Note: the PDK is modified. The flow below ran on ASAP7 with modified .lib files, in which the cells' delays, pin capacitances and power were randomly rescaled. The results are therefore not those of the original ASAP7. The other PDK files (.lef, .gds, wire RC) are unchanged.

`src/rtl/riscv_pkg.sv`:
```
// RV32I opcode, instruction-kind and funct3 constants shared by the encoder and the ctrl/alu decode path.
// Constants only; no logic, latency or backpressure of its own.
package riscv_pkg;

  localparam logic [6:0] OP_R      = 7'b0110011;
  localparam logic [6:0] OP_IMM    = 7'b0010011;
  localparam logic [6:0] OP_LOAD   = 7'b0000011;
  localparam logic [6:0] OP_STORE  = 7'b0100011;
  localparam logic [6:0] OP_BRANCH = 7'b1100011;
  localparam logic [6:0] OP_JAL    = 7'b1101111;

  typedef enum logic [2:0] {
    KIND_R      = 3'd0,
    KIND_IMM    = 3'd1,
    KIND_LOAD   = 3'd2,
    KIND_STORE  = 3'd3,
    KIND_BRANCH = 3'd4,
    KIND_JAL    = 3'd5
  } instr_kind_e;

  localparam logic [2:0] F3_ADD_SUB = 3'b000;
  localparam logic [2:0] F3_SLL     = 3'b001;
  localparam logic [2:0] F3_SLT     = 3'b010;
  localparam logic [2:0] F3_SLTU    = 3'b011;
  localparam logic [2:0] F3_XOR     = 3'b100;
  localparam logic [2:0] F3_SRL_SRA = 3'b101;
  localparam logic [2:0] F3_OR      = 3'b110;
  localparam logic [2:0] F3_AND     = 3'b111;

  localparam logic [2:0] F3_BEQ  = 3'b000;
  localparam logic [2:0] F3_BNE  = 3'b001;
  localparam logic [2:0] F3_LW   = 3'b010;
  localparam logic [2:0] F3_SW   = 3'b010;

endpackage

```
`src/rtl/imm_pack.sv`:
```
// Combinational field packer: builds the RV32I word for one bundle and flags out-of-range immediates.
// Zero latency; no handshake, the caller decides when the result is used.
module imm_pack
  import riscv_pkg::*;
(
  input  logic [2:0]  kind_i,
  input  logic [2:0]  f3_i,
  input  logic        f7b5_i,
  input  logic [4:0]  rd_i,
  input  logic [4:0]  rs1_i,
  input  logic [4:0]  rs2_i,
  input  logic [31:0] imm_i,
  output logic [31:0] instr_o,
  output logic        legal_o
);

  logic fits12;
  logic fits13;
  logic fits21;
  logic is_shift;

  // fitsN: imm is representable as an N-bit signed value
  assign fits12   = (&imm_i[31:11]) || !(|imm_i[31:11]);
  assign fits13   = (&imm_i[31:12]) || !(|imm_i[31:12]);
  assign fits21   = (&imm_i[31:20]) || !(|imm_i[31:20]);
  assign is_shift = (f3_i == F3_SLL) || (f3_i == F3_SRL_SRA);

  always_comb begin
    instr_o = '0;
    legal_o = 1'b0;
    case (kind_i)
      KIND_R: begin
        instr_o = {1'b0, f7b5_i, 5'b00000, rs2_i, rs1_i, f3_i, rd_i, OP_R};
        legal_o = 1'b1;
      end
      KIND_IMM: begin
        if (is_shift) begin
          instr_o = {1'b0, f7b5_i, 5'b00000, imm_i[4:0], rs1_i, f3_i, rd_i, OP_IMM};
          legal_o = !(|imm_i[31:5]);
        end else begin
          instr_o = {imm_i[11:0], rs1_i, f3_i, rd_i, OP_IMM};
          legal_o = fits12;
        end
      end
      KIND_LOAD: begin
        instr_o = {imm_i[11:0], rs1_i, f3_i, rd_i, OP_LOAD};
        legal_o = fits12;
      end
      KIND_STORE: begin
        instr_o = {imm_i[11:5], rs2_i, rs1_i, f3_i, imm_i[4:0], OP_STORE};
        legal_o = fits12;
      end
      KIND_BRANCH: begin
        instr_o = {imm_i[12], imm_i[10:5], rs2_i, rs1_i, f3_i, imm_i[4:1], imm_i[11], OP_BRANCH};
        legal_o = fits13 && !imm_i[0];
      end
      KIND_JAL: begin
        instr_o = {imm_i[20], imm_i[10:1], imm_i[11], imm_i[19:12], rd_i, OP_JAL};
        legal_o = fits21 && !imm_i[0];
      end
      default: begin
        instr_o = '0;
        legal_o = 1'b0;
      end
    endcase
  end

endmodule

```
`src/rtl/instr_encoder.sv`:
```
// Encodes field bundles into RV32I words with a byte address; legal words appear 1 cycle after acceptance.
// Single output register: in_ready = !out_valid || out_ready, output held stable while stalled.
module instr_encoder
  import riscv_pkg::*;
#(
  parameter int unsigned           ADDR_W     = 32,
  parameter logic [ADDR_W-1:0]     RESET_ADDR = '0
) (
  input  logic              clk,
  input  logic              rst_n,
  input  logic              in_valid,
  output logic              in_ready,
  input  logic [2:0]        in_kind,
  input  logic [2:0]        in_funct3,
  input  logic              in_funct7b5,
  input  logic [4:0]        in_rd,
  input  logic [4:0]        in_rs1,
  input  logic [4:0]        in_rs2,
  input  logic [31:0]       in_imm,
  input  logic              addr_load,
  input  logic [ADDR_W-1:0] addr_base,
  output logic              out_valid,
  input  logic              out_ready,
  output logic [31:0]       out_instr,
  output logic [ADDR_W-1:0] out_addr,
  output logic              err
);

  logic              out_valid_q, out_valid_d;
  logic [31:0]       out_instr_q, out_instr_d;
  logic [ADDR_W-1:0] out_addr_q,  out_addr_d;
  logic [ADDR_W-1:0] next_addr_q, next_addr_d;
  logic              err_q,       err_d;

  logic [31:0]       enc_instr;
  logic              enc_legal;
  logic              accept;
  logic [ADDR_W-1:0] base_aligned;
  logic [ADDR_W-1:0] word_addr;
  logic              unused_base_lsbs;

  imm_pack u_imm_pack (
    .kind_i  (in_kind),
    .f3_i    (in_funct3),
    .f7b5_i  (in_funct7b5),
    .rd_i    (in_rd),
    .rs1_i   (in_rs1),
    .rs2_i   (in_rs2),
    .imm_i   (in_imm),
    .instr_o (enc_instr),
    .legal_o (enc_legal)
  );

  assign in_ready         = !out_valid_q || out_ready;
  assign accept           = in_valid && in_ready;
  assign base_aligned     = {addr_base[ADDR_W-1:2], 2'b00};
  assign unused_base_lsbs = ^addr_base[1:0];
  // A load in the same cycle as an acceptance addresses that very word
  assign word_addr        = addr_load ? base_aligned : next_addr_q;

  always_comb begin
    out_valid_d = out_valid_q;
    out_instr_d = out_instr_q;
    out_addr_d  = out_addr_q;
    next_addr_d = next_addr_q;
    err_d       = accept && !enc_legal;

    if (out_valid_q && out_ready) begin
      out_valid_d = 1'b0;
    end
    if (addr_load) begin
      next_addr_d = base_aligned;
    end
    if (accept && enc_legal) begin
      out_valid_d = 1'b1;
      out_instr_d = enc_instr;
      out_addr_d  = word_addr;
      next_addr_d = word_addr + ADDR_W'(4);
    end
  end

  always_ff @(posedge clk or negedge rst_n) begin
    if (!rst_n) begin
      out_valid_q <= 1'b0;
      out_instr_q <= '0;
      out_addr_q  <= '0;
      next_addr_q <= RESET_ADDR;
      err_q       <= 1'b0;
    end else begin
      out_valid_q <= out_valid_d;
      out_instr_q <= out_instr_d;
      out_addr_q  <= out_addr_d;
      next_addr_q <= next_addr_d;
      err_q       <= err_d;
    end
  end

  assign out_valid = out_valid_q;
  assign out_instr = out_instr_q;
  assign out_addr  = out_addr_q;
  assign err       = err_q;

endmodule
```
`config.mk`:
```
export PLATFORM = asap7
export DESIGN_NAME = instr_encoder
export DESIGN_NICKNAME = d
export VERILOG_FILES = /design/src/rtl/riscv_pkg.sv /design/src/rtl/imm_pack.sv /design/src/rtl/instr_encoder.sv
export SDC_FILE = /design/constraint.sdc
export NUM_CORES = 1
export LEC_CHECK = 0
export BC_NLDM_LIB_FILES = /design/modified/asap7sc7p5t_AO_RVT_FF_nldm_211120.lib /design/modified/asap7sc7p5t_INVBUF_RVT_FF_nldm_220122.lib /design/modified/asap7sc7p5t_OA_RVT_FF_nldm_211120.lib /design/modified/asap7sc7p5t_SIMPLE_RVT_FF_nldm_211120.lib /design/modified/asap7sc7p5t_SEQ_RVT_FF_nldm_220123.lib
export CAP_MARGIN = 20
export CORE_ASPECT_RATIO = 1.25
export CORE_UTILIZATION = 60
export CORNER = BC
export DETAILED_ROUTE_END_ITERATION = 8
export DONT_BUFFER_PORTS = 1
export GPL_ROUTABILITY_DRIVEN = 0
export PLACE_DENSITY = 0.9
export SLEW_MARGIN = 20
export SYNTH_ARGS = -nofsm -noshare
export SYNTH_HDL_FRONTEND = slang
export SYNTH_SLANG_ARGS = --single-unit
```
`constraint.sdc`:
```
# times in ps, capacitances in fF
create_clock -name clk -period 756 [get_ports clk]
set_input_delay 37.8 -clock clk [delete_from_list [all_inputs] [get_ports clk]]
set_output_delay 37.8 -clock clk [all_outputs]
set_load 1 [all_outputs]
```
`asap7_excerpts/config.mk`:
```
# From asap7/config.mk (excerpt)
# The design's config.mk overrides what is set with ?=.
export DONT_USE_CELLS          = *x1p*_ASAP7* *xp*_ASAP7*
export DONT_USE_CELLS          += SDF* ICG*
export IO_PLACER_H             ?= M4
export IO_PLACER_V             ?= M5
export MIN_ROUTING_LAYER       ?= M2
export MIN_CLK_ROUTING_LAYER   ?= M4
export MAX_ROUTING_LAYER       ?= M7
```
`asap7_excerpts/tech.lef`:
```
# From asap7/lef/asap7_tech_1x_201209.lef (excerpt)
LAYER M1
  TYPE ROUTING ;
  DIRECTION VERTICAL ;
  PITCH 0.036 ;
  WIDTH 0.018 ;
END M1
LAYER M2
  TYPE ROUTING ;
  DIRECTION HORIZONTAL ;
  WIDTH 0.018 ;
  PITCH 0.045 0.036 ;
END M2
LAYER M3
  TYPE ROUTING ;
  DIRECTION VERTICAL ;
  PITCH 0.036 ;
  WIDTH 0.018 ;
END M3
LAYER M4
  TYPE ROUTING ;
  DIRECTION HORIZONTAL ;
  PITCH 0.048 ;
  WIDTH 0.024 ;
END M4
LAYER M5
  TYPE ROUTING ;
  DIRECTION VERTICAL ;
  PITCH 0.048 ;
  WIDTH 0.024 ;
END M5
LAYER M6
  TYPE ROUTING ;
  DIRECTION HORIZONTAL ;
  PITCH 0.064 ;
  WIDTH 0.032 ;
END M6
LAYER M7
  TYPE ROUTING ;
  DIRECTION VERTICAL ;
  PITCH 0.064 ;
  WIDTH 0.032 ;
  TYPE ROUTING ;
  DIRECTION VERTICAL ;
END M7
# From asap7/lef/asap7sc7p5t_28_R_1x_220121a.lef (excerpt)
SITE asap7sc7p5t
  CLASS CORE ;
  SIZE 0.054 BY 0.270 ;
END asap7sc7p5t
```
`asap7_excerpts/setRC.tcl`:
```
# From asap7/setRC.tcl (excerpt)
# Resistance in kohm and capacitance in fF, per um of wire. Final timing uses extracted values instead.
set_layer_rc -layer M2 -resistance 4.62311E-02 -capacitance 1.84542E-01
set_layer_rc -layer M3 -resistance 3.63251E-02 -capacitance 1.53955E-01
set_layer_rc -layer M4 -resistance 2.03083E-02 -capacitance 1.89434E-01
set_layer_rc -layer M5 -resistance 1.93005E-02 -capacitance 1.71593E-01
set_layer_rc -layer M6 -resistance 1.18619E-02 -capacitance 1.76146E-01
set_layer_rc -layer M7 -resistance 1.25311E-02 -capacitance 1.47030E-01
set_wire_rc -signal -resistance 3.23151E-02 -capacitance 1.73323E-01
set_wire_rc -clock -resistance 5.13971E-02 -capacitance 1.44549E-01
```
`asap7_excerpts/modified/cells.lib`:
```
/* modified .lib (not the original values) */
/* An excerpt, not the whole library; the values are the modified ones that the flow read. It holds,
   for a selection of cell families, the type with the most instances after synthesis of run 1. Some
   cells of the worst setup path after synthesis of run 1 are included. Some of that path's arcs
   have their delay table, with only the index points near the path's slews and loads. Of an arc's
   conditions, only those that set its delay on the path are kept. The other tables are samples, cut
   to their first index points. Units and nominal conditions, the same in each file, are given once.
   Other cells, attributes and tables are omitted. */
/* /design/modified/asap7sc7p5t_AO_RVT_FF_nldm_211120.lib (modified) */
library (asap7sc7p5t_AO_RVT_FF_nldm_211120) {
  delay_model : table_lookup;
  capacitive_load_unit (1,ff);
  leakage_power_unit : "1pW";
  time_unit : "1ps";
  voltage_unit : "1V";
  input_threshold_pct_fall : 50;
  input_threshold_pct_rise : 50;
  nom_voltage : 0.77;
  output_threshold_pct_fall : 50;
  output_threshold_pct_rise : 50;
  slew_lower_threshold_pct_fall : 10;
  slew_lower_threshold_pct_rise : 10;
  slew_upper_threshold_pct_fall : 90;
  slew_upper_threshold_pct_rise : 90;
  lu_table_template (delay_template_7x7_x1) {
    variable_1 : input_net_transition;
    variable_2 : total_output_net_capacitance;
  }
  power_lut_template (power_template_7x7_x1) {
    variable_1 : input_transition_time;
    variable_2 : total_output_net_capacitance;
  }
  cell (AO21x1_ASAP7_75t_R) {
    area : 0.08748;
    leakage_power () {
      value : 41.0076;
    }
    pin (Y) {
      direction : output;
      function : "(A1 * A2) + (B)";
      internal_power () {
        related_pin : "B";
        when : "(!A1 * !A2)";
        rise_power (power_template_7x7_x1) {
          index_1 ("5, 10");
          index_2 ("0.72, 1.44, 2.88");
          values ( \
            "0.0984048, 0.103034, 0.107049", \
            "0.0936798, 0.0974892, 0.101645" \
          );
        }
      }
    }
    pin (A1) {
      direction : input;
      capacitance : 0.880411;
      rise_capacitance : 0.880411;
      fall_capacitance : 0.868468;
    }
    pin (A2) {
      direction : input;
      capacitance : 0.900526;
      rise_capacitance : 0.900526;
      fall_capacitance : 0.900281;
    }
    pin (B) {
      direction : input;
      capacitance : 0.900937;
      rise_capacitance : 0.890082;
      fall_capacitance : 0.900937;
    }
  }
  cell (AO32x2_ASAP7_75t_R) {
    area : 0.13122;
    pin (Y) {
      direction : output;
      function : "(A1 * A2 * A3) + (B1 * B2)";
      timing () {
        related_pin : "B1";
        timing_sense : positive_unate;
        timing_type : combinational;
        when : "(A1 * A2 * !A3 * B2)";
        cell_rise (delay_template_7x7_x1) {
          index_1 ("10, 20");
          index_2 ("1.44, 2.88");
          values ( \
            "25.5822, 29.1391", \
            "28.8949, 32.4189" \
          );
        }
      }
    }
    pin (A1) {
      direction : input;
      capacitance : 0.797929;
      rise_capacitance : 0.791386;
      fall_capacitance : 0.797929;
    }
    pin (A2) {
      direction : input;
      capacitance : 0.666752;
      rise_capacitance : 0.666752;
      fall_capacitance : 0.66246;
    }
    pin (A3) {
      direction : input;
      capacitance : 0.734445;
      rise_capacitance : 0.734445;
      fall_capacitance : 0.729305;
    }
    pin (B1) {
      direction : input;
      capacitance : 0.69205;
      rise_capacitance : 0.69205;
      fall_capacitance : 0.691825;
    }
    pin (B2) {
      direction : input;
      capacitance : 0.629956;
      rise_capacitance : 0.629956;
      fall_capacitance : 0.623178;
    }
  }
}
/* /design/modified/asap7sc7p5t_INVBUF_RVT_FF_nldm_220122.lib (modified) */
library (asap7sc7p5t_INVBUF_RVT_FF_nldm_211120) {
  lu_table_template (delay_template_7x7_x1) {
    variable_1 : input_net_transition;
    variable_2 : total_output_net_capacitance;
  }
  cell (BUFx2_ASAP7_75t_R) {
    area : 0.0729;
    leakage_power () {
      value : 74.8016;
    }
    pin (Y) {
      direction : output;
      function : "A";
    }
    pin (A) {
      direction : input;
      capacitance : 0.669369;
      rise_capacitance : 0.669369;
      fall_capacitance : 0.668979;
    }
  }
  cell (BUFx6f_ASAP7_75t_R) {
    area : 0.1458;
    pin (Y) {
      direction : output;
      function : "A";
      timing () {
        related_pin : "A";
        timing_sense : positive_unate;
        timing_type : combinational;
        cell_rise (delay_template_7x7_x1) {
          index_1 ("20, 40");
          index_2 ("2.88, 5.76, 11.52");
          values ( \
            "23.7001, 26.3502, 30.8833", \
            "29.0836, 31.8079, 36.4546" \
          );
        }
      }
    }
    pin (A) {
      direction : input;
      capacitance : 1.54647;
      rise_capacitance : 1.54647;
      fall_capacitance : 1.54236;
    }
  }
  cell (INVx1_ASAP7_75t_R) {
    area : 0.04374;
    leakage_power () {
      value : 22.179;
    }
    pin (Y) {
      direction : output;
      function : "!A";
      timing () {
        related_pin : "A";
        timing_sense : negative_unate;
        timing_type : combinational;
        cell_rise (delay_template_7x7_x1) {
          index_1 ("5, 10");
          index_2 ("0.72, 1.44, 2.88");
          values ( \
            "4.73622, 6.5371, 10.0635", \
            "6.08402, 8.07062, 11.5811" \
          );
        }
      }
    }
    pin (A) {
      direction : input;
      capacitance : 0.970877;
      rise_capacitance : 0.970823;
      fall_capacitance : 0.970877;
    }
  }
}
/* /design/modified/asap7sc7p5t_OA_RVT_FF_nldm_211120.lib (modified) */
library (asap7sc7p5t_OA_RVT_FF_nldm_211120) {
  lu_table_template (delay_template_7x7_x1) {
    variable_1 : input_net_transition;
    variable_2 : total_output_net_capacitance;
  }
  power_lut_template (power_template_7x7_x1) {
    variable_1 : input_transition_time;
    variable_2 : total_output_net_capacitance;
  }
  cell (OA21x2_ASAP7_75t_R) {
    area : 0.10206;
    leakage_power () {
      value : 113.657;
    }
    pin (Y) {
      direction : output;
      function : "(A1 * B) + (A2 * B)";
      internal_power () {
        related_pin : "B";
        when : "(!A1 * A2)";
        rise_power (power_template_7x7_x1) {
          index_1 ("5, 10, 20");
          index_2 ("1.44, 2.88");
          values ( \
            "0.17688, 0.185066", \
            "0.172074, 0.179716", \
            "0.168199, 0.173668" \
          );
        }
      }
    }
    pin (A1) {
      direction : input;
      capacitance : 0.810048;
      rise_capacitance : 0.799257;
      fall_capacitance : 0.810048;
    }
    pin (A2) {
      direction : input;
      capacitance : 0.849522;
      rise_capacitance : 0.849522;
      fall_capacitance : 0.849432;
    }
    pin (B) {
      direction : input;
      capacitance : 0.833581;
      rise_capacitance : 0.833581;
      fall_capacitance : 0.82432;
    }
  }
  cell (OA31x2_ASAP7_75t_R) {
    area : 0.2187;
    pin (Y) {
      direction : output;
      function : "(A1 * B1) + (A2 * B1) + (A3 * B1)";
      timing () {
        related_pin : "A1";
        timing_sense : positive_unate;
        timing_type : combinational;
        cell_rise (delay_template_7x7_x1) {
          index_1 ("10, 20, 40");
          index_2 ("2.88, 5.76");
          values ( \
            "27.4422, 32.524", \
            "30.653, 35.7131", \
            "36.6026, 41.4656" \
          );
        }
      }
    }
    pin (A1) {
      direction : input;
      capacitance : 1.27969;
      rise_capacitance : 1.25594;
      fall_capacitance : 1.27969;
    }
    pin (A2) {
      direction : input;
      capacitance : 1.28533;
      rise_capacitance : 1.26448;
      fall_capacitance : 1.28533;
    }
    pin (A3) {
      direction : input;
      capacitance : 1.51788;
      rise_capacitance : 1.51788;
      fall_capacitance : 1.5158;
    }
    pin (B1) {
      direction : input;
      capacitance : 0.728575;
      rise_capacitance : 0.728575;
      fall_capacitance : 0.718718;
    }
  }
}
/* /design/modified/asap7sc7p5t_SIMPLE_RVT_FF_nldm_211120.lib (modified) */
library (asap7sc7p5t_SIMPLE_RVT_FF_nldm_250407) {
  lu_table_template (delay_template_7x7) {
    variable_1 : input_net_transition;
    variable_2 : total_output_net_capacitance;
  }
  cell (AND2x2_ASAP7_75t_R) {
    area : 0.08748;
    cell_leakage_power : 66.7143;
    leakage_power () {
      value : 66.7143;
    }
    pin (Y) {
      direction : output;
      function : "(A * B)";
    }
    pin (A) {
      direction : input;
      capacitance : 0.571182;
      rise_capacitance : 0.571182;
      fall_capacitance : 0.559778;
    }
    pin (B) {
      direction : input;
      capacitance : 0.582781;
      rise_capacitance : 0.5819;
      fall_capacitance : 0.582781;
    }
  }
  cell (AND4x1_ASAP7_75t_R) {
    area : 0.10206;
    pin (Y) {
      direction : output;
      function : "(A * B * C * D)";
      timing () {
        related_pin : "D";
        timing_sense : positive_unate;
        timing_type : combinational;
        cell_rise (delay_template_7x7) {
          index_1 ("5, 10, 20");
          index_2 ("0.72, 1.44, 2.88");
          values ( \
            "22.6177, 25.6492, 30.7334", \
            "23.2445, 26.2731, 31.3509", \
            "24.3366, 27.3648, 32.4387" \
          );
        }
      }
    }
    pin (A) {
      direction : input;
      capacitance : 0.664166;
      rise_capacitance : 0.662952;
      fall_capacitance : 0.664166;
    }
    pin (B) {
      direction : input;
      capacitance : 0.619998;
      rise_capacitance : 0.619998;
      fall_capacitance : 0.609349;
    }
    pin (C) {
      direction : input;
      capacitance : 0.618232;
      rise_capacitance : 0.618232;
      fall_capacitance : 0.606638;
    }
    pin (D) {
      direction : input;
      capacitance : 0.636357;
      rise_capacitance : 0.636357;
      fall_capacitance : 0.624026;
    }
  }
  cell (NAND2x1_ASAP7_75t_R) {
    area : 0.08748;
    cell_leakage_power : 54.0369;
    leakage_power () {
      value : 54.0369;
    }
    pin (Y) {
      direction : output;
      function : "(!A) + (!B)";
      timing () {
        related_pin : "A";
        timing_sense : negative_unate;
        timing_type : combinational;
        cell_rise (delay_template_7x7) {
          index_1 ("5, 10");
          index_2 ("0.72, 1.44");
          values ( \
            "7.52229, 9.46448", \
            "9.11216, 11.066" \
          );
        }
      }
    }
    pin (A) {
      direction : input;
      capacitance : 1.04661;
      rise_capacitance : 1.04661;
      fall_capacitance : 1.01395;
    }
    pin (B) {
      direction : input;
      capacitance : 1.04813;
      rise_capacitance : 1.04657;
      fall_capacitance : 1.04813;
    }
  }
  cell (NOR2x1_ASAP7_75t_R) {
    area : 0.08748;
    cell_leakage_power : 22.4777;
    leakage_power () {
      value : 22.4777;
    }
    pin (Y) {
      direction : output;
      function : "(!A * !B)";
      timing () {
        related_pin : "A";
        timing_sense : negative_unate;
        timing_type : combinational;
        cell_rise (delay_template_7x7) {
          index_1 ("5, 10");
          index_2 ("0.72, 1.44, 2.88");
          values ( \
            "8.71783, 11.145, 15.8923", \
            "10.2837, 12.7884, 17.5594" \
          );
        }
      }
    }
    pin (A) {
      direction : input;
      capacitance : 1.51432;
      rise_capacitance : 1.46332;
      fall_capacitance : 1.51432;
    }
    pin (B) {
      direction : input;
      capacitance : 1.53482;
      rise_capacitance : 1.53482;
      fall_capacitance : 1.5321;
    }
  }
  cell (OR2x2_ASAP7_75t_R) {
    area : 0.08748;
    cell_leakage_power : 83.3032;
    leakage_power () {
      value : 83.3032;
    }
    pin (Y) {
      direction : output;
      function : "(A) + (B)";
      timing () {
        related_pin : "A";
        timing_sense : positive_unate;
        timing_type : combinational;
        cell_rise (delay_template_7x7) {
          index_1 ("5, 10");
          index_2 ("1.44, 2.88");
          values ( \
            "11.5698, 13.4776", \
            "12.834, 14.7368" \
          );
        }
      }
    }
    pin (A) {
      direction : input;
      capacitance : 0.803767;
      rise_capacitance : 0.786115;
      fall_capacitance : 0.803767;
    }
    pin (B) {
      direction : input;
      capacitance : 0.800859;
      rise_capacitance : 0.800859;
      fall_capacitance : 0.800059;
    }
  }
  cell (TIEHIx1_ASAP7_75t_R) {
    area : 0.04374;
    cell_leakage_power : 0.501611;
    leakage_power () {
      value : 0.501611;
    }
    pin (H) {
      direction : output;
      function : "1";
    }
  }
  cell (XNOR2x2_ASAP7_75t_R) {
    area : 0.16038;
    cell_leakage_power : 118.861;
    leakage_power () {
      value : 118.861;
    }
    pin (Y) {
      direction : output;
      function : "(A * B) + (!A * !B)";
    }
    pin (A) {
      direction : input;
      capacitance : 1.21211;
      rise_capacitance : 1.20493;
      fall_capacitance : 1.21211;
    }
    pin (B) {
      direction : input;
      capacitance : 1.13606;
      rise_capacitance : 1.13606;
      fall_capacitance : 1.0284;
    }
  }
  cell (XOR2x1_ASAP7_75t_R) {
    area : 0.17496;
    pin (Y) {
      direction : output;
      function : "(A * !B) + (!A * B)";
      timing () {
        related_pin : "B";
        timing_sense : positive_unate;
        timing_type : combinational;
        when : "!A";
        cell_rise (delay_template_7x7) {
          index_1 ("10, 20, 40");
          index_2 ("0.72, 1.44");
          values ( \
            "21.5791, 24.3928", \
            "24.3861, 27.3084", \
            "28.644, 31.5436" \
          );
        }
      }
    }
    pin (A) {
      direction : input;
      capacitance : 1.9045;
      rise_capacitance : 1.9045;
      fall_capacitance : 1.89022;
    }
    pin (B) {
      direction : input;
      capacitance : 1.90055;
      rise_capacitance : 1.90055;
      fall_capacitance : 1.83178;
    }
  }
}
/* /design/modified/asap7sc7p5t_SEQ_RVT_FF_nldm_220123.lib (modified) */
library (asap7sc7p5t_SEQ_RVT_FF_nldm_220123) {
  lu_table_template (delay_template_7x7) {
    variable_1 : input_net_transition;
    variable_2 : total_output_net_capacitance;
  }
  power_lut_template (passive_power_template_7x1) {
    variable_1 : input_transition_time;
  }
  cell (DFFASRHQNx1_ASAP7_75t_R) {
    area : 0.37908;
    leakage_power () {
      value : 152.537;
    }
    pin (QN) {
      direction : output;
      function : "IQN";
      timing () {
        related_pin : "CLK";
        timing_sense : non_unate;
        timing_type : rising_edge;
        cell_rise (delay_template_7x7) {
          index_1 ("5, 10");
          index_2 ("0.72, 1.44");
          values ( \
            "45.441, 49.7852", \
            "47.3046, 51.6612" \
          );
        }
      }
    }
    pin (CLK) {
      direction : input;
      capacitance : 0.618877;
      rise_capacitance : 0.618877;
      fall_capacitance : 0.618638;
      internal_power () {
        when : "(!D * !RESETN * !SETN * !QN)";
        rise_power (passive_power_template_7x1) {
          index_1 ("5, 10, 20");
          values ( \
            "0.23415, 0.230762, 0.22748" \
          );
        }
      }
    }
    pin (D) {
      direction : input;
      capacitance : 0.766818;
      rise_capacitance : 0.766818;
      fall_capacitance : 0.763229;
    }
    pin (RESETN) {
      direction : input;
      capacitance : 0.987578;
      rise_capacitance : 0.987578;
      fall_capacitance : 0.984373;
    }
    pin (SETN) {
      direction : input;
      capacitance : 1.43229;
      rise_capacitance : 1.4294;
      fall_capacitance : 1.43229;
    }
    ff (IQN,IQNN) {
      clear : "!SETN";
      clocked_on : "CLK";
      next_state : "!D";
      preset : "!RESETN";
    }
  }
}
```
Results with the modified .lib:
# Word level (Yosys, flattened, before mapping)
# Cells that the tools add are included.
[word_totals]
regBits = 98
latch_bits = 0
ramBits = 0
rom_bits = 0
in_bits = 91
wordCells = 49
mem_count = 0
[classes]
addsub = 1
n_mul = 0
n_div = 0
n_lt_le_gt_ge = 0
eq_ne = 7
shifts = 0
muxes = 8
bitwise = 0
n_reduce_logical = 28
[ops]
columns = ["op", "n"]
rows = [
  ["$pmux 32 s6", 1],
  ["$mux 32", 3],
  ["$add 32x3->32 const B", 1],
  ["$reduce_or 27->1", 1],
  ["$reduce_and 21->1", 1],
  ["$reduce_or 21->1", 1],
  ["$reduce_and 20->1", 1],
  ["$reduce_or 20->1", 1],
  ["$reduce_and 12->1", 1],
  ["$reduce_or 12->1", 1],
  ["$eq 3x3->1 const B", 3],
  ["$logic_not 1->1", 7],
  ["$eq 3x1->1 const B", 2],
  ["$eq 3x2->1 const B", 2],
  ["$logic_and 1x1->1", 6],
  ["$logic_or 1x1->1", 5],
  ["$pmux 1 s5", 1],
  ["$logic_not 3->1", 1],
  ["$mux 1", 3],
  ["$reduce_bool 2->1", 1],
  ["$reduce_or 2->1", 1],
]

# Depth between registers and ports, before layout
# Gate-level depths: netlist of run 1.
[logic_depth]
depth_word = 7
ltp_mapped = 10
mapped_depth_nobuf = 7

# Cells and area by module
# From an unflattened synthesis of run 1, not the netlist that was laid out.
[unflattened]
cells_unflattened = 606
area_unflattened_um2 = 83.981
[modules_own_cells]
columns = ["mod", "instances", "cells_per_inst", "area_per_inst_um2", "seq_area_each_um2"]
rows = [
  ["instr_encoder", 1, 495, 72.390, 37.150],
  ["imm_pack", 1, 111, 11.591, 0.000],
]

# Least setup slack after synthesis of run 1
# Ideal clock, no wire load.
[synth_timing]
path_type = "input to register"
startpoint = "input in_imm[12]"
endpoint = "register next_addr_q[20]"
setup_time_ps = 19.3
t_arrival_ps = 264.5
required_ps = 736.7
slack_ps = 472.2
path_stages = 8
n_path_buf = 1
cell_sequence = "AND4x1 > AND5x2 > AO32x2 > OA21x2 > OA31x2 > BUFx6f > AND5x1 > XOR2x1"
[synth_via]
elab_chain_len = 7
word_cells_on_any_way = 15
cone_classes = "mux: 3; reduce/logical: 12"
[synth_lines]
columns = ["element", "line_no", "rtl"]
rows = [
  ["start: declaration", "instr_encoder.sv:19", "input logic [31:0] in_imm,"],
  ["$reduce_or 21->1 / $reduce_or 20->1 (equally long branches)", "imm_pack.sv:23, imm_pack.sv:24", ""],
  ["$logic_not 1->1, on equally long branches", "imm_pack.sv:23, imm_pack.sv:24", ""],
  ["$logic_or 1x1->1, on equally long branches", "imm_pack.sv:23, imm_pack.sv:24", ""],
  ["$mux 1 / $logic_and 1x1->1 (equally long branches)", "imm_pack.sv:37, imm_pack.sv:55", ""],
  ["$pmux 1 s5 (*)", "imm_pack.sv:31", "case (kind_i)"],
  ["$logic_and 1x1->1 (*)", "instr_encoder.sv:74", "if (accept && enc_legal) begin"],
  ["$mux 32 (*)", "instr_encoder.sv:74", ""],
  ["via next_addr_d[20]", "instr_encoder.sv:32", "logic [ADDR_W-1:0] next_addr_q, next_addr_d;"],
  ["end signal: assignment", "instr_encoder.sv:93", "next_addr_q <= next_addr_d;"],
  ["end: declaration", "instr_encoder.sv:32", ""],
]
# The timed path passes the listed nets; every way through them passes the cells marked *.
# A chain may end at the register's enable or synchronous reset.

# Worst setup path in the final report of run 1
[layout_timing]
startpoint = "register out_valid_q (netlist: out_valid)"
endpoint = "register out_instr_q[27] (netlist: out_instr[27])"
[layout_via]
elab_chain_len = 4
[layout_lines]
columns = ["element", "line_no", "rtl"]
rows = [
  ["start: declaration", "instr_encoder.sv:29", "logic out_valid_q, out_valid_d;"],
  ["start signal: assignment", "instr_encoder.sv:90", "out_valid_q <= out_valid_d;"],
  ["$logic_not 1->1", "instr_encoder.sv:54", "assign in_ready = !out_valid_q || out_ready;"],
  ["$logic_or 1x1->1", "instr_encoder.sv:54", ""],
  ["via in_ready", "instr_encoder.sv:12", "output logic in_ready,"],
  ["$logic_and 1x1->1", "instr_encoder.sv:55", "assign accept = in_valid && in_ready;"],
  ["$logic_and 1x1->1", "instr_encoder.sv:74", ""],
  ["end signal: assignment", "instr_encoder.sv:91", "out_instr_q <= out_instr_d;"],
  ["end: declaration", "instr_encoder.sv:30", "logic [31:0] out_instr_q, out_instr_d;"],
]
# The timed path passes the listed nets, and every way through them passes these cells.

# The excerpt's cells in the synthesized netlist of run 1
[synth_cells_by_type]
columns = ["cell", "n", "area_um2"]
rows = [
  ["DFFASRHQNx1", 96, 36.392],
  ["INVx1", 74, 3.237],
  ["OA21x2", 53, 5.409],
  ["AO21x1", 42, 3.674],
  ["NAND2x1", 42, 3.674],
  ["AND2x2", 34, 2.974],
  ["AND4x1", 23, 2.347],
  ["XNOR2x2", 12, 1.925],
  ["NOR2x1", 12, 1.050],
  ["BUFx2", 12, 0.875],
  ["XOR2x1", 11, 1.925],
  ["OR2x2", 11, 0.962],
  ["BUFx6f", 6, 0.875],
  ["OA31x2", 1, 0.219],
  ["AO32x2", 1, 0.131],
  ["TIEHIx1", 1, 0.044],
  ["other types (21)", 114, 13.691],
  ["all cells", 545, 79.403],
]

# Worst setup path after synthesis of run 1, arc by arc
# Ideal clock, no wire load.
[synth_launch]
path_type = "input to register"
port_arrival_ps = 37.8
[synth_arcs]
columns = ["cell", "pins", "edge_in_out", "input_slew_ps", "fanout", "load_cap_fF", "cell_delay_ps"]
rows = [
  ["AND4x1", "D->Y", "rise->rise", 0.0, 1, 1.04, 23.3],
  ["AND5x2", "E->Y", "rise->rise", 12.9, 2, 1.99, 32.7],
  ["AO32x2", "B1->Y", "rise->rise", 14.5, 2, 2.26, 29.1],
  ["OA21x2", "A2->Y", "rise->rise", 15.7, 2, 2.17, 21.2],
  ["OA31x2", "A1->Y", "rise->rise", 12.2, 5, 5.10, 32.1],
  ["BUFx6f", "A->Y", "rise->rise", 22.2, 10, 7.15, 28.0],
  ["AND5x1", "E->Y", "rise->rise", 16.9, 1, 1.90, 35.6],
  ["XOR2x1", "B->Y", "rise->rise", 20.7, 1, 0.77, 24.7],
]
[synth_capture]
t_arrival_ps = 264.5
required_ps = 736.7
slack_ps = 472.2

Results with the modified .lib:
==> impl_results.md, run 1 <==
* Largest cells by area after synthesis: DFFASRHQNx1 (46%), OA21x2 (6.8%), AO21x1 (4.6%)
* Startpoint types: flop
* Synth cell count leaders: DFFASRHQNx1 (96), INVx1 (74), OA21x2 (53), AO21x1 (42), NAND2x1 (42)
* Max FO, Critical Path at 48
* Area share of the largest cell type after synthesis at 0.4583
* Die Y at roughly 15 microns
* Setup violators final at 0
* Vias in the first global route at around 6,100
* CTS Buffer Depth at 2
* Row count at between 40 and 50
* Hold-fix buffers, CTS at 144
* CP Data Arrival Time at roughly 500 ps
* #FFs+latches synth at 96
* Area Growth Syn to Fin at 21.81%
* Hold_ws at 3.354 ps
* Root buf cell: BUFx4
* Synth Cell Area at between 70 and 80 sq um
* Synth Flop Type: DFFASRHQNx1
* Fin crit share at 0.5689
* Critical setup path kind: reg -> reg
* Drt wl/cell at approximately 2.2 microns
* Most frequent cell after synthesis: DFFASRHQNx1
* Fmax at between 2000 and 2500 MHz
* Core area at approximately 130 sq um
* First-pass detailed-route iteration total at 4
* Post-route minimum period at around 430 ps
* Htree depth at 3
* Critical Path Max Stage Delay at approximately 84 ps
* P_leak at 37.60 nW
* Average cell area after synthesis at ~0.15 sq um
* Total die area at roughly 180 sq um
* Post-CTS setup buffer count at 0
* Final slew viol count at 0
* Maximum number of pins on one net before global-route repair at between 90 and 100
* CP delay by family, top: buffers and inverters
* Number of fill cells at about 540
* RSZ-0062 raised after global routing: no
* Final wirelength at 1962 microns
* Status: finished, final reports clean
* First-pass GRT wire length at ~3000 microns
* Post-layout power at between 400 and 500 uW
* Port bufs at 0
* Total I/O pin count at around 160
* Post-DP HPWL at 1207 microns
* Ant diodes at 0
* Worst Tran Pin Value at 228.5 ps
* Crit. End Element: flop
* Final Core Density at 0.7429
* Num CTS Buffers at 9
* CP most frequent cell: BUFx2
* Clock latency on the worst-skew pair at approximately 83 ps
* Fin. Hold Viols at 0
* Die width at between 10 and 15 microns
* Starting density of the core at 0.6099
* Nets at 868
* Max rail drop VDD at between 1.5 and 2 mV
* Vias at approximately 6,400
* Sum Neg Setup Slack at 0 ps
* Worst path cell trace: OR2x2 -> AND2x2 -> OA31x2 -> BUFx3 -> AND3x1 -> BUFx2 -> AO21x1 -> BUFx2
* Async set-reset flop share out of synthesis at 1.000
* Max-cap violations at 0
* Slew headroom at 0.2860
* Clk_skew at around 6.9 ps
* CP required at ~800 ps
* Synth cell types at 37
* Clk pin slew, worst setup/hold paths at about 37 ps
* Post-Syn Instances at between 500 and 600
* WP buf/inv at 3
* Layout cell share with drive strength beyond 1 at 0.3849
* 1st-iter DRT viols at 162
* Worst path slowest cell: BUFx3
* Register area share after synthesis at 0.4583
* ANT nets after route at 0
* Global-route usage over all layers at 0.1268
* Area leader, netlist: DFFASRHQNx1
* Pwr dens at approximately 4400 nW/um^2
* Worst hold path class: in -> reg
* Via density at a little over 7
* CTS tree: built
* Grt ovf at 0
* YS warnings at 1
* DRC at 0
* CTS Sinks at 96
through the flow:
step	setup WS, ps	instance area, sq um	std cells
after floorplan	472.2	83.56	640
after global placement	331.4	83.50	705
after detailed placement	328.4	83.50	705
after CTS	348.1	95.67	865
after global routing	319.1	96.72	876
final	325.9	96.72	876
kinds of logic after synthesis:
group | after synthesis | synth area share
buffers and inverters | 106 | 0.07896
xor gates and xnor gates | 29 | 0.06059
other | 1 | 0.0005509
and+or+nand+nor | 173 | 0.2101
DFF | 96 | 0.4583
AOI/OAI and AO/OA | 140 | 0.1915
area by class of cell:
type | count | area, sq um | share of cell area
multi-input combinational | 342 | 36.70 | 0.3794
sequential | 96 | 36.39 | 0.3762
timing repair buffer | 156 | 11.74 | 0.1213
tie | 96 | 4.199 | 0.04341
inverter | 76 | 3.383 | 0.03497
tap | 94 | 2.741 | 0.02834
clock buffer | 12 | 1.268 | 0.01311
clock inverter | 4 | 0.3062 | 0.003166
report_power, final:
part	switching (mW)	total (mW)	internal, mW
clock network	0.0781	0.125	0.0472
logic	0.0828	0.143	0.0597
registers	0.0162	0.159	0.143
metal layers:
metal	wire length, microns	part of all wire	global-route usage
M4	329	0.17	0.05543
M7	3	0.0015	0.002154
M3	1014	0.52	0.2762
M6	1	0.00051	0
M2	495	0.25	0.2395
M5	116	0.059	0.04490
flip-flops by register name (all words and copies together) (netlist names):
name / cells
next_addr_q: 32
out_addr: 32
out_instr: 30
err: 1
out_valid: 1
worst reg2reg max path, delay by kind of cell, from the launching register on:
kind	cells	stage delay, ps
simple gates	3	98
buf+inv	3	155
compound gates	2	98
flops	1	63
cells in the final DEF, fill, tap and decap left out, drive strengths merged, types with 5 or more instances in the layout:
| cell type | instances |
|---|---|
| BUF | 168 |
| DFFASRHQN | 96 |
| TIEHI | 96 |
| INV | 80 |
| OA21 | 53 |
| AO21 | 42 |
| NAND2 | 42 |
| AND2 | 34 |
| AND3 | 27 |
| AND4 | 23 |
| AO221 | 21 |
| XOR2 | 17 |
| NOR2 | 13 |
| XNOR2 | 12 |
| OR2 | 11 |
| OAI21 | 11 |
| OR4 | 8 |
| AND5 | 6 |
| AO32 | 5 |
path summary, 6_finish.rpt:
path,end,slack [ps],depth (start not counted),startpoint
setup / recovery,out_instr[27],326,8,out_valid
hold / removal,out_addr[28],3,4,addr_base[28]
setup reg to reg,out_instr[27],326,8,out_valid
hold reg to reg,out_instr[1],48,1,out_instr[1]
max in group asynchronous,out_instr[3],621,5,rst_n
min in group asynchronous,out_addr[13],16,4,rst_n
No activity file was read; power rests on OpenSTA's default activity.
==> inputs of run 2 (changes only) <==
ABC_AREA = 1   (was default)
CORE_UTILIZATION = 58   (was 60)
PLACE_DENSITY = 0.91   (was 0.9)
clock period = 340 ps   (was 756 ps; I/O delays follow)
Results with the modified .lib:
==> impl_results.md, run 2 <==
* Setup violators final at 0
* Startpoint types: primary input
* Multi-input gate area at around 63 sq um
* First-pass detailed-route iteration total at 4
* Average cell area after synthesis at ~0.13 sq um
* Number of fill cells at around 770
* Port bufs at 0
* CP most frequent cell: NAND2x1
* Fin crit share at 0.9448
* Worst path slowest cell: NAND3x1
* Synth cell count leaders: NAND2x1 (312), DFFASRHQNx1 (96), NAND3x1 (95), INVx1 (91), OR2x2 (73)
* Total die area at between 200 and 250 sq um
* WL M3 at between 1000 and 1500 microns
* Final wirelength at roughly 2400 microns
* Global-route usage over all layers at 0.1209
* Largest cells by area after synthesis: DFFASRHQNx1 (34%), NAND2x1 (25%), NAND3x1 (14%)
* Post-route minimum period at 321.2 ps
* Simple-Gate Fraction of Synth Area at 0.5121
* Critical path startpoint: in_kind[2]
* Ant diodes at 0
* DR top layer: M5
* Synth cell types at 27
* Vias in the first global route at around 8,000
* P_leak at between 50 and 60 nW
* YS warnings at 1
* Pwr dens at about 8400 nW/um^2
* Most frequent cells in the layout: NAND2x1 (312), BUFx2 (218), DFFASRHQNx1 (96), TIEHIx1 (96), NAND3x1 (95)
* Die Y at ~17 microns
* Crit. End Element: flop
* Most frequent cell after synthesis: NAND2x1
* Worst Tran Pin Value at 310.1 ps
* Fmax at ~3100 MHz
* Max-cap violations at 0
* Post-DP HPWL at 1525 microns
* CTS tree: built
* Synthesized-area fraction occupied by adder cells at 0
* Clock latency on the worst-skew pair at roughly 85 ps
* Maximum number of pins on one net before global-route repair at slightly below 100
* Critical setup path kind: in -> reg
* CTS Buffer Depth at 2
* Fin. Hold Viols at 0
* Clk_skew at 7.823 ps
* Register area share after synthesis at 0.3372
* Post-Syn Instances at roughly 840
* Worst r2r src: out_valid
* Async set-reset flop share out of synthesis at 1.000
* Starting density of the core at 0.5875
* #FFs+latches synth at 96
* DRC at 0
* CP required at 421 ps
* Max rail drop VDD at 3.384 mV
* 1st-iter DRT viols at approximately 170
* Sum Neg Setup Slack at 0 ps
* Nets at roughly 1,200
* Slew headroom at 0.03083
* Hold path startpoint: addr_base[26]
* Layout cell share with drive strength beyond 1 at 0.3061
* First-pass GRT wire length at ~3800 microns
* Worst hold path class: in -> reg
* Synth Cell Area at approximately 110 sq um
* Sequential Area at around 36 sq um
* Area share of the largest cell type after synthesis at 0.3372
* Worst setup margin at approximately 19 ps
* CP Data Arrival Time at a little over 400 ps
* Area Growth Syn to Fin at 21.21%
* Status: finished, final reports clean
* XOR/XNOR share of the synthesized area at 0.02526
* Max FO, Critical Path at ~60
* Grt ovf at 0
* CTS Sinks at between 90 and 100
* Root buf cell: BUFx4
* RSZ-0062 raised after global routing: no
* M2 wire length at roughly 700 microns
* Htree depth at 3
* Hold_ws at ~1.4 ps
* Compound-gate portion of the synthesized area at 0.04876
* Drt wl/cell at a little under 2 microns
* ANT nets after route at 0
* Pre-CTS WS at around 65 ps
* Core area at about 180 sq um
* Die width at around 14 microns
* Total I/O pin count at 158
* Row count at 56
* Num CTS Buffers at 9
* Main combinational cell family by area after synthesis: simple AND/OR/NAND/NOR gates
* M4 wire len at ~270 microns
* Final slew viol count at 0
* Post-CTS setup buffer count at 0
* Vias at 8,213
* Critical Path Max Stage Delay at 51 ps
* Synth Flop Type: DFFASRHQNx1
* Area leader, netlist: DFFASRHQNx1
* Clk pin slew, worst setup/hold paths at roughly 40 ps
* Via density at 6.560
* Most common cell after layout, fill and taps aside: NAND2x1
* Worst path cell trace: BUFx2 -> NOR2x2 -> BUFx2 -> NAND2x1 -> INVx1 -> AO21x1 -> NAND2x1 -> NAND2x1 -> OR2x4 -> BUFx6f -> NAND3x1 -> NAND2x1 -> BUFx2
-- run 2: cell count changes after synthesis, moves of 28 or more --
cell | previous run | this run
NAND3x1 | 1 | 95
AO21x1 | 42 | 8
NAND2x1 | 42 | 312
OR2x2 | 11 | 73
OA21x2 | 53 | 4
AND2x2 | 34 | 6
-- run 2: timing repair --
item                                    in CTS  in global routing
hold buffers                               210                 10
endpoints found under the setup margin       0                  0
endpoints found under the hold margin      190                 50
-- run 2: per-stage QoR --
step	cell area [sq um]	power, mW	std cells	utilization
5_1_grt	130.8	1.133	1252	0.7121
6_report	130.8	1.097	1252	0.7121
4_1_cts	129.8	1.086	1241	0.7064
2_1_floorplan	112.1	0.6458	937	-
3_3_place_gp	112.3	0.6577	1015	0.6114
3_5_place_dp	112.3	0.6633	1015	0.6114
-- run 2: cell type report --
class	count	area share
multi-input cells	610	0.4842
flip-flops and latches	96	0.2782
repair buffers	230	0.1356
tie cells	96	0.03210
inverters	92	0.03087
well taps	112	0.02496
clock buffers	11	0.01092
clock inverters	5	0.003120
-- run 2: path summary, 6_finish.rpt --
kind / depth (start not counted) / slack (ps) / to
hold / removal: 8 / 1 / next_addr_q[26]
max in group asynchronous: 6 / 190 / next_addr_q[16]
min in group asynchronous: 5 / 16 / out_addr[22]
setup reg to reg: 8 / 28 / next_addr_q[31]
setup / recovery: 13 / 19 / next_addr_q[27]
hold reg to reg: 1 / 46 / out_instr[1]
-- run 2: power breakdown --
part	leakage, nW	total (mW)	switching, mW	internal (mW)
combinational	48.3	0.453	0.294	0.159
sequential	8.56	0.328	0.0299	0.298
clock	1.22	0.316	0.183	0.133
-- run 2: logic make-up (layout without fill, tap and decap cells) --
kind of cell / Yosys count / in the layout
buffers and inverters: 135 / 338
XOR/XNOR: 17 / 17
AO/OA/AOI/OAI: 46 / 46
other: 1 / 96
flip-flops: 96 / 96
AND/OR/NAND/NOR: 547 / 547
-- run 2: per-layer routing --
metal  vias up  track usage
M5           0      0.03616
M6           0            0
M4         125      0.04088
M7           -            0
M1        3121            -
M2        4389       0.2218
M3         578       0.2843
-- run 2: worst max-delay path: cells and delay by family --
family          cells  cell delay, ps
compound gates      1              29
buf+inv             5             136
simple gates        7             134
==> inputs of run 3 (changes only) <==
ABC_AREA = default   (was 1)
CORE_UTILIZATION = 57   (was 58)
CTS_CLUSTER_DIAMETER = 40   (was default)
PLACE_DENSITY = 0.9   (was 0.91)
Results with the modified .lib:
==> impl_results.md, run 3 (same netlist as run 1, synthesis figures left out) <==
* Post-layout power at 977.9 uW
* Worst hold path class: in -> async
* Reg2reg setup slack at approximately 2.9 ps
* Via density at just over 7
* Max FO, Critical Path at 12
* Drt wl/cell at between 2 and 2.5 microns
* CTS Sinks at 96
* Non-filler cells, final at around 950
* Clock latency on the worst-skew pair at just over 80 ps
* First-pass GRT wire length at approximately 3000 microns
* Vias in the first global route at between 6,000 and 7,000
* Layout cell share with drive strength beyond 1 at 0.4381
* Port bufs at 0
* Die Y at about 15 microns
* Critical path startpoint: next_addr_q[4]
* Placed inst area at around 84 sq um
* Htree depth at 3
* Pwr dens at between 9000 and 10,000 nW/um^2
* Worst Tran Pin Value at 224.7 ps
* Die width at between 10 and 15 microns
* Worst r2r src: next_addr_q[4]
* Total die area at ~190 sq um
* Post-route design area at about 100 sq um
* CP most frequent cell: AND4x1
* Root buf cell: BUFx4
* Grt ovf at 0
* R2R cell count at 7
* Global-route usage over all layers at 0.1208
* Num CTS Buffers at 9
* Core area at 136.5 sq um
* Post-route minimum period at 337.1 ps
* Setup violators final at 0
* Vias at around 6,700
* Critical setup path kind: reg -> reg
* M4 wire len at roughly 350 microns
* RSZ-0062 raised after global routing: no
* Max-cap violations at 0
* Row count at 48
* Nets at ~940
* Final wirelength at 2110 microns
* Fmax at slightly below 3000 MHz
* Hold_ws at -10.78 ps
* Max rail drop VDD at a little over 4 mV
* CTS Buffer Depth at 2
* Worst path slowest cell: DFFASRHQNx1
* Failing checks: negative hold slack
* Fin crit share at 0.9916
* M2 wire length at 545 microns
* 1st-iter DRT viols at between 200 and 300
* CP required at 404 ps
* Total I/O pin count at between 150 and 200
* P_leak at between 40 and 50 nW
* Slew headroom at 0.2978
* Ant diodes at 0
* CTS tree: built
* Area Growth Syn to Fin at 28.75%
* CP delay by family, top: simple AND/OR/NAND/NOR gates
* Status: finished, violations left
* ANT nets after route at 0
* DP Cell Count at around 710
* Startpoint types: flop
* Most common cell after layout, fill and taps aside: BUFx2
* Clk_skew at 7.010 ps
* Starting density of the core at 0.5818
* Post-DP HPWL at about 1200 microns
* Crit. End Element: flop
* WP buf/inv at 0
* Most frequent cells in the layout: BUFx2 (220), DFFASRHQNx1 (96), TIEHIx1 (96), INVx1 (74), OA21x2 (53)
* First-pass detailed-route iteration total at 4
* DRC at 0
* Fin. Hold Viols at 3
* Worst path cell trace: NOR2x1 -> AO32x1 -> AND5x2 -> AND4x1 -> AND4x1 -> AND4x1 -> XNOR2x2
* Clk pin slew, worst setup/hold paths at roughly 39 ps
* Final slew viol count at 0
* WL M3 at between 1000 and 1500 microns
* CP Data Arrival Time at 401 ps
* Maximum number of pins on one net before global-route repair at 97
* Sum Neg Setup Slack at 0 ps
* Critical Path Max Stage Delay at approximately 69 ps
* Crit Reg-Reg Endpoint: next_addr_q[31]
## run 3: area by class of cell
cell class / count / area [sq um]
clock buffers: 11 / 1.152
clock inverters: 5 / 0.3499
fillers: 525 / 34.23
inverters: 76 / 3.383
multi-input cells: 342 / 36.70
flip-flops and latches: 96 / 36.39
well taps: 96 / 2.799
tie cells: 96 / 4.199
repair buffers: 230 / 17.26
## run 3: power by group
| group | internal [mW] | switching, mW | total, mW |
|---|---|---|---|
| registers | 0.318 | 0.0366 | 0.355 |
| clock network | 0.0971 | 0.174 | 0.271 |
| logic | 0.154 | 0.198 | 0.352 |
| total | 0.570 | 0.408 | 0.978 |
## run 3: worst max-delay path by stage
stage                 endpoint  slack [ps]  cells after the start
2_1_floorplan  next_addr_q[20]          71                      7
3_3_place_gp   next_addr_q[31]          36                      7
3_5_place_dp   next_addr_q[31]          33                      7
4_1_cts        next_addr_q[26]           7                     10
5_1_grt        next_addr_q[31]         0.3                      7
6_report       next_addr_q[31]           3                      7
## run 3: metrics by stage
stage | util | setup WS [ps]
final | 0.7491 | 2.872
after global routing | 0.7491 | 0.3417
after CTS | 0.7100 | 6.637
after detailed placement | 0.6174 | 32.65
after global placement | 0.6174 | 35.96
after floorplan | - | 70.62
## run 3: repair_timing
action / 4_1_cts / 5_1_grt
hold buffers: 150 / 73
endpoints found under the hold margin: 191 / 50
setup buffers: 0 / 0
endpoints found under the setup margin: 0 / 1
## run 3: worst register-to-register path: cells and delay by family, from the launching register on
kind / cells / stage delay [ps]
xor gates and xnor gates: 1 / 33
DFF: 1 / 69
and+or+nand+nor: 5 / 183
AOI/OAI and AO/OA: 1 / 34
## run 3: per-layer routing
| layer | up-vias | GRT usage |
|---|---|---|
| M4 | 111 | 0.05120 |
| M2 | 3470 | 0.2311 |
| M5 | 2 | 0.03709 |
| M1 | 2345 | - |
| M3 | 782 | 0.2679 |
| M6 | 2 | 0 |
| M7 | - | 0 |
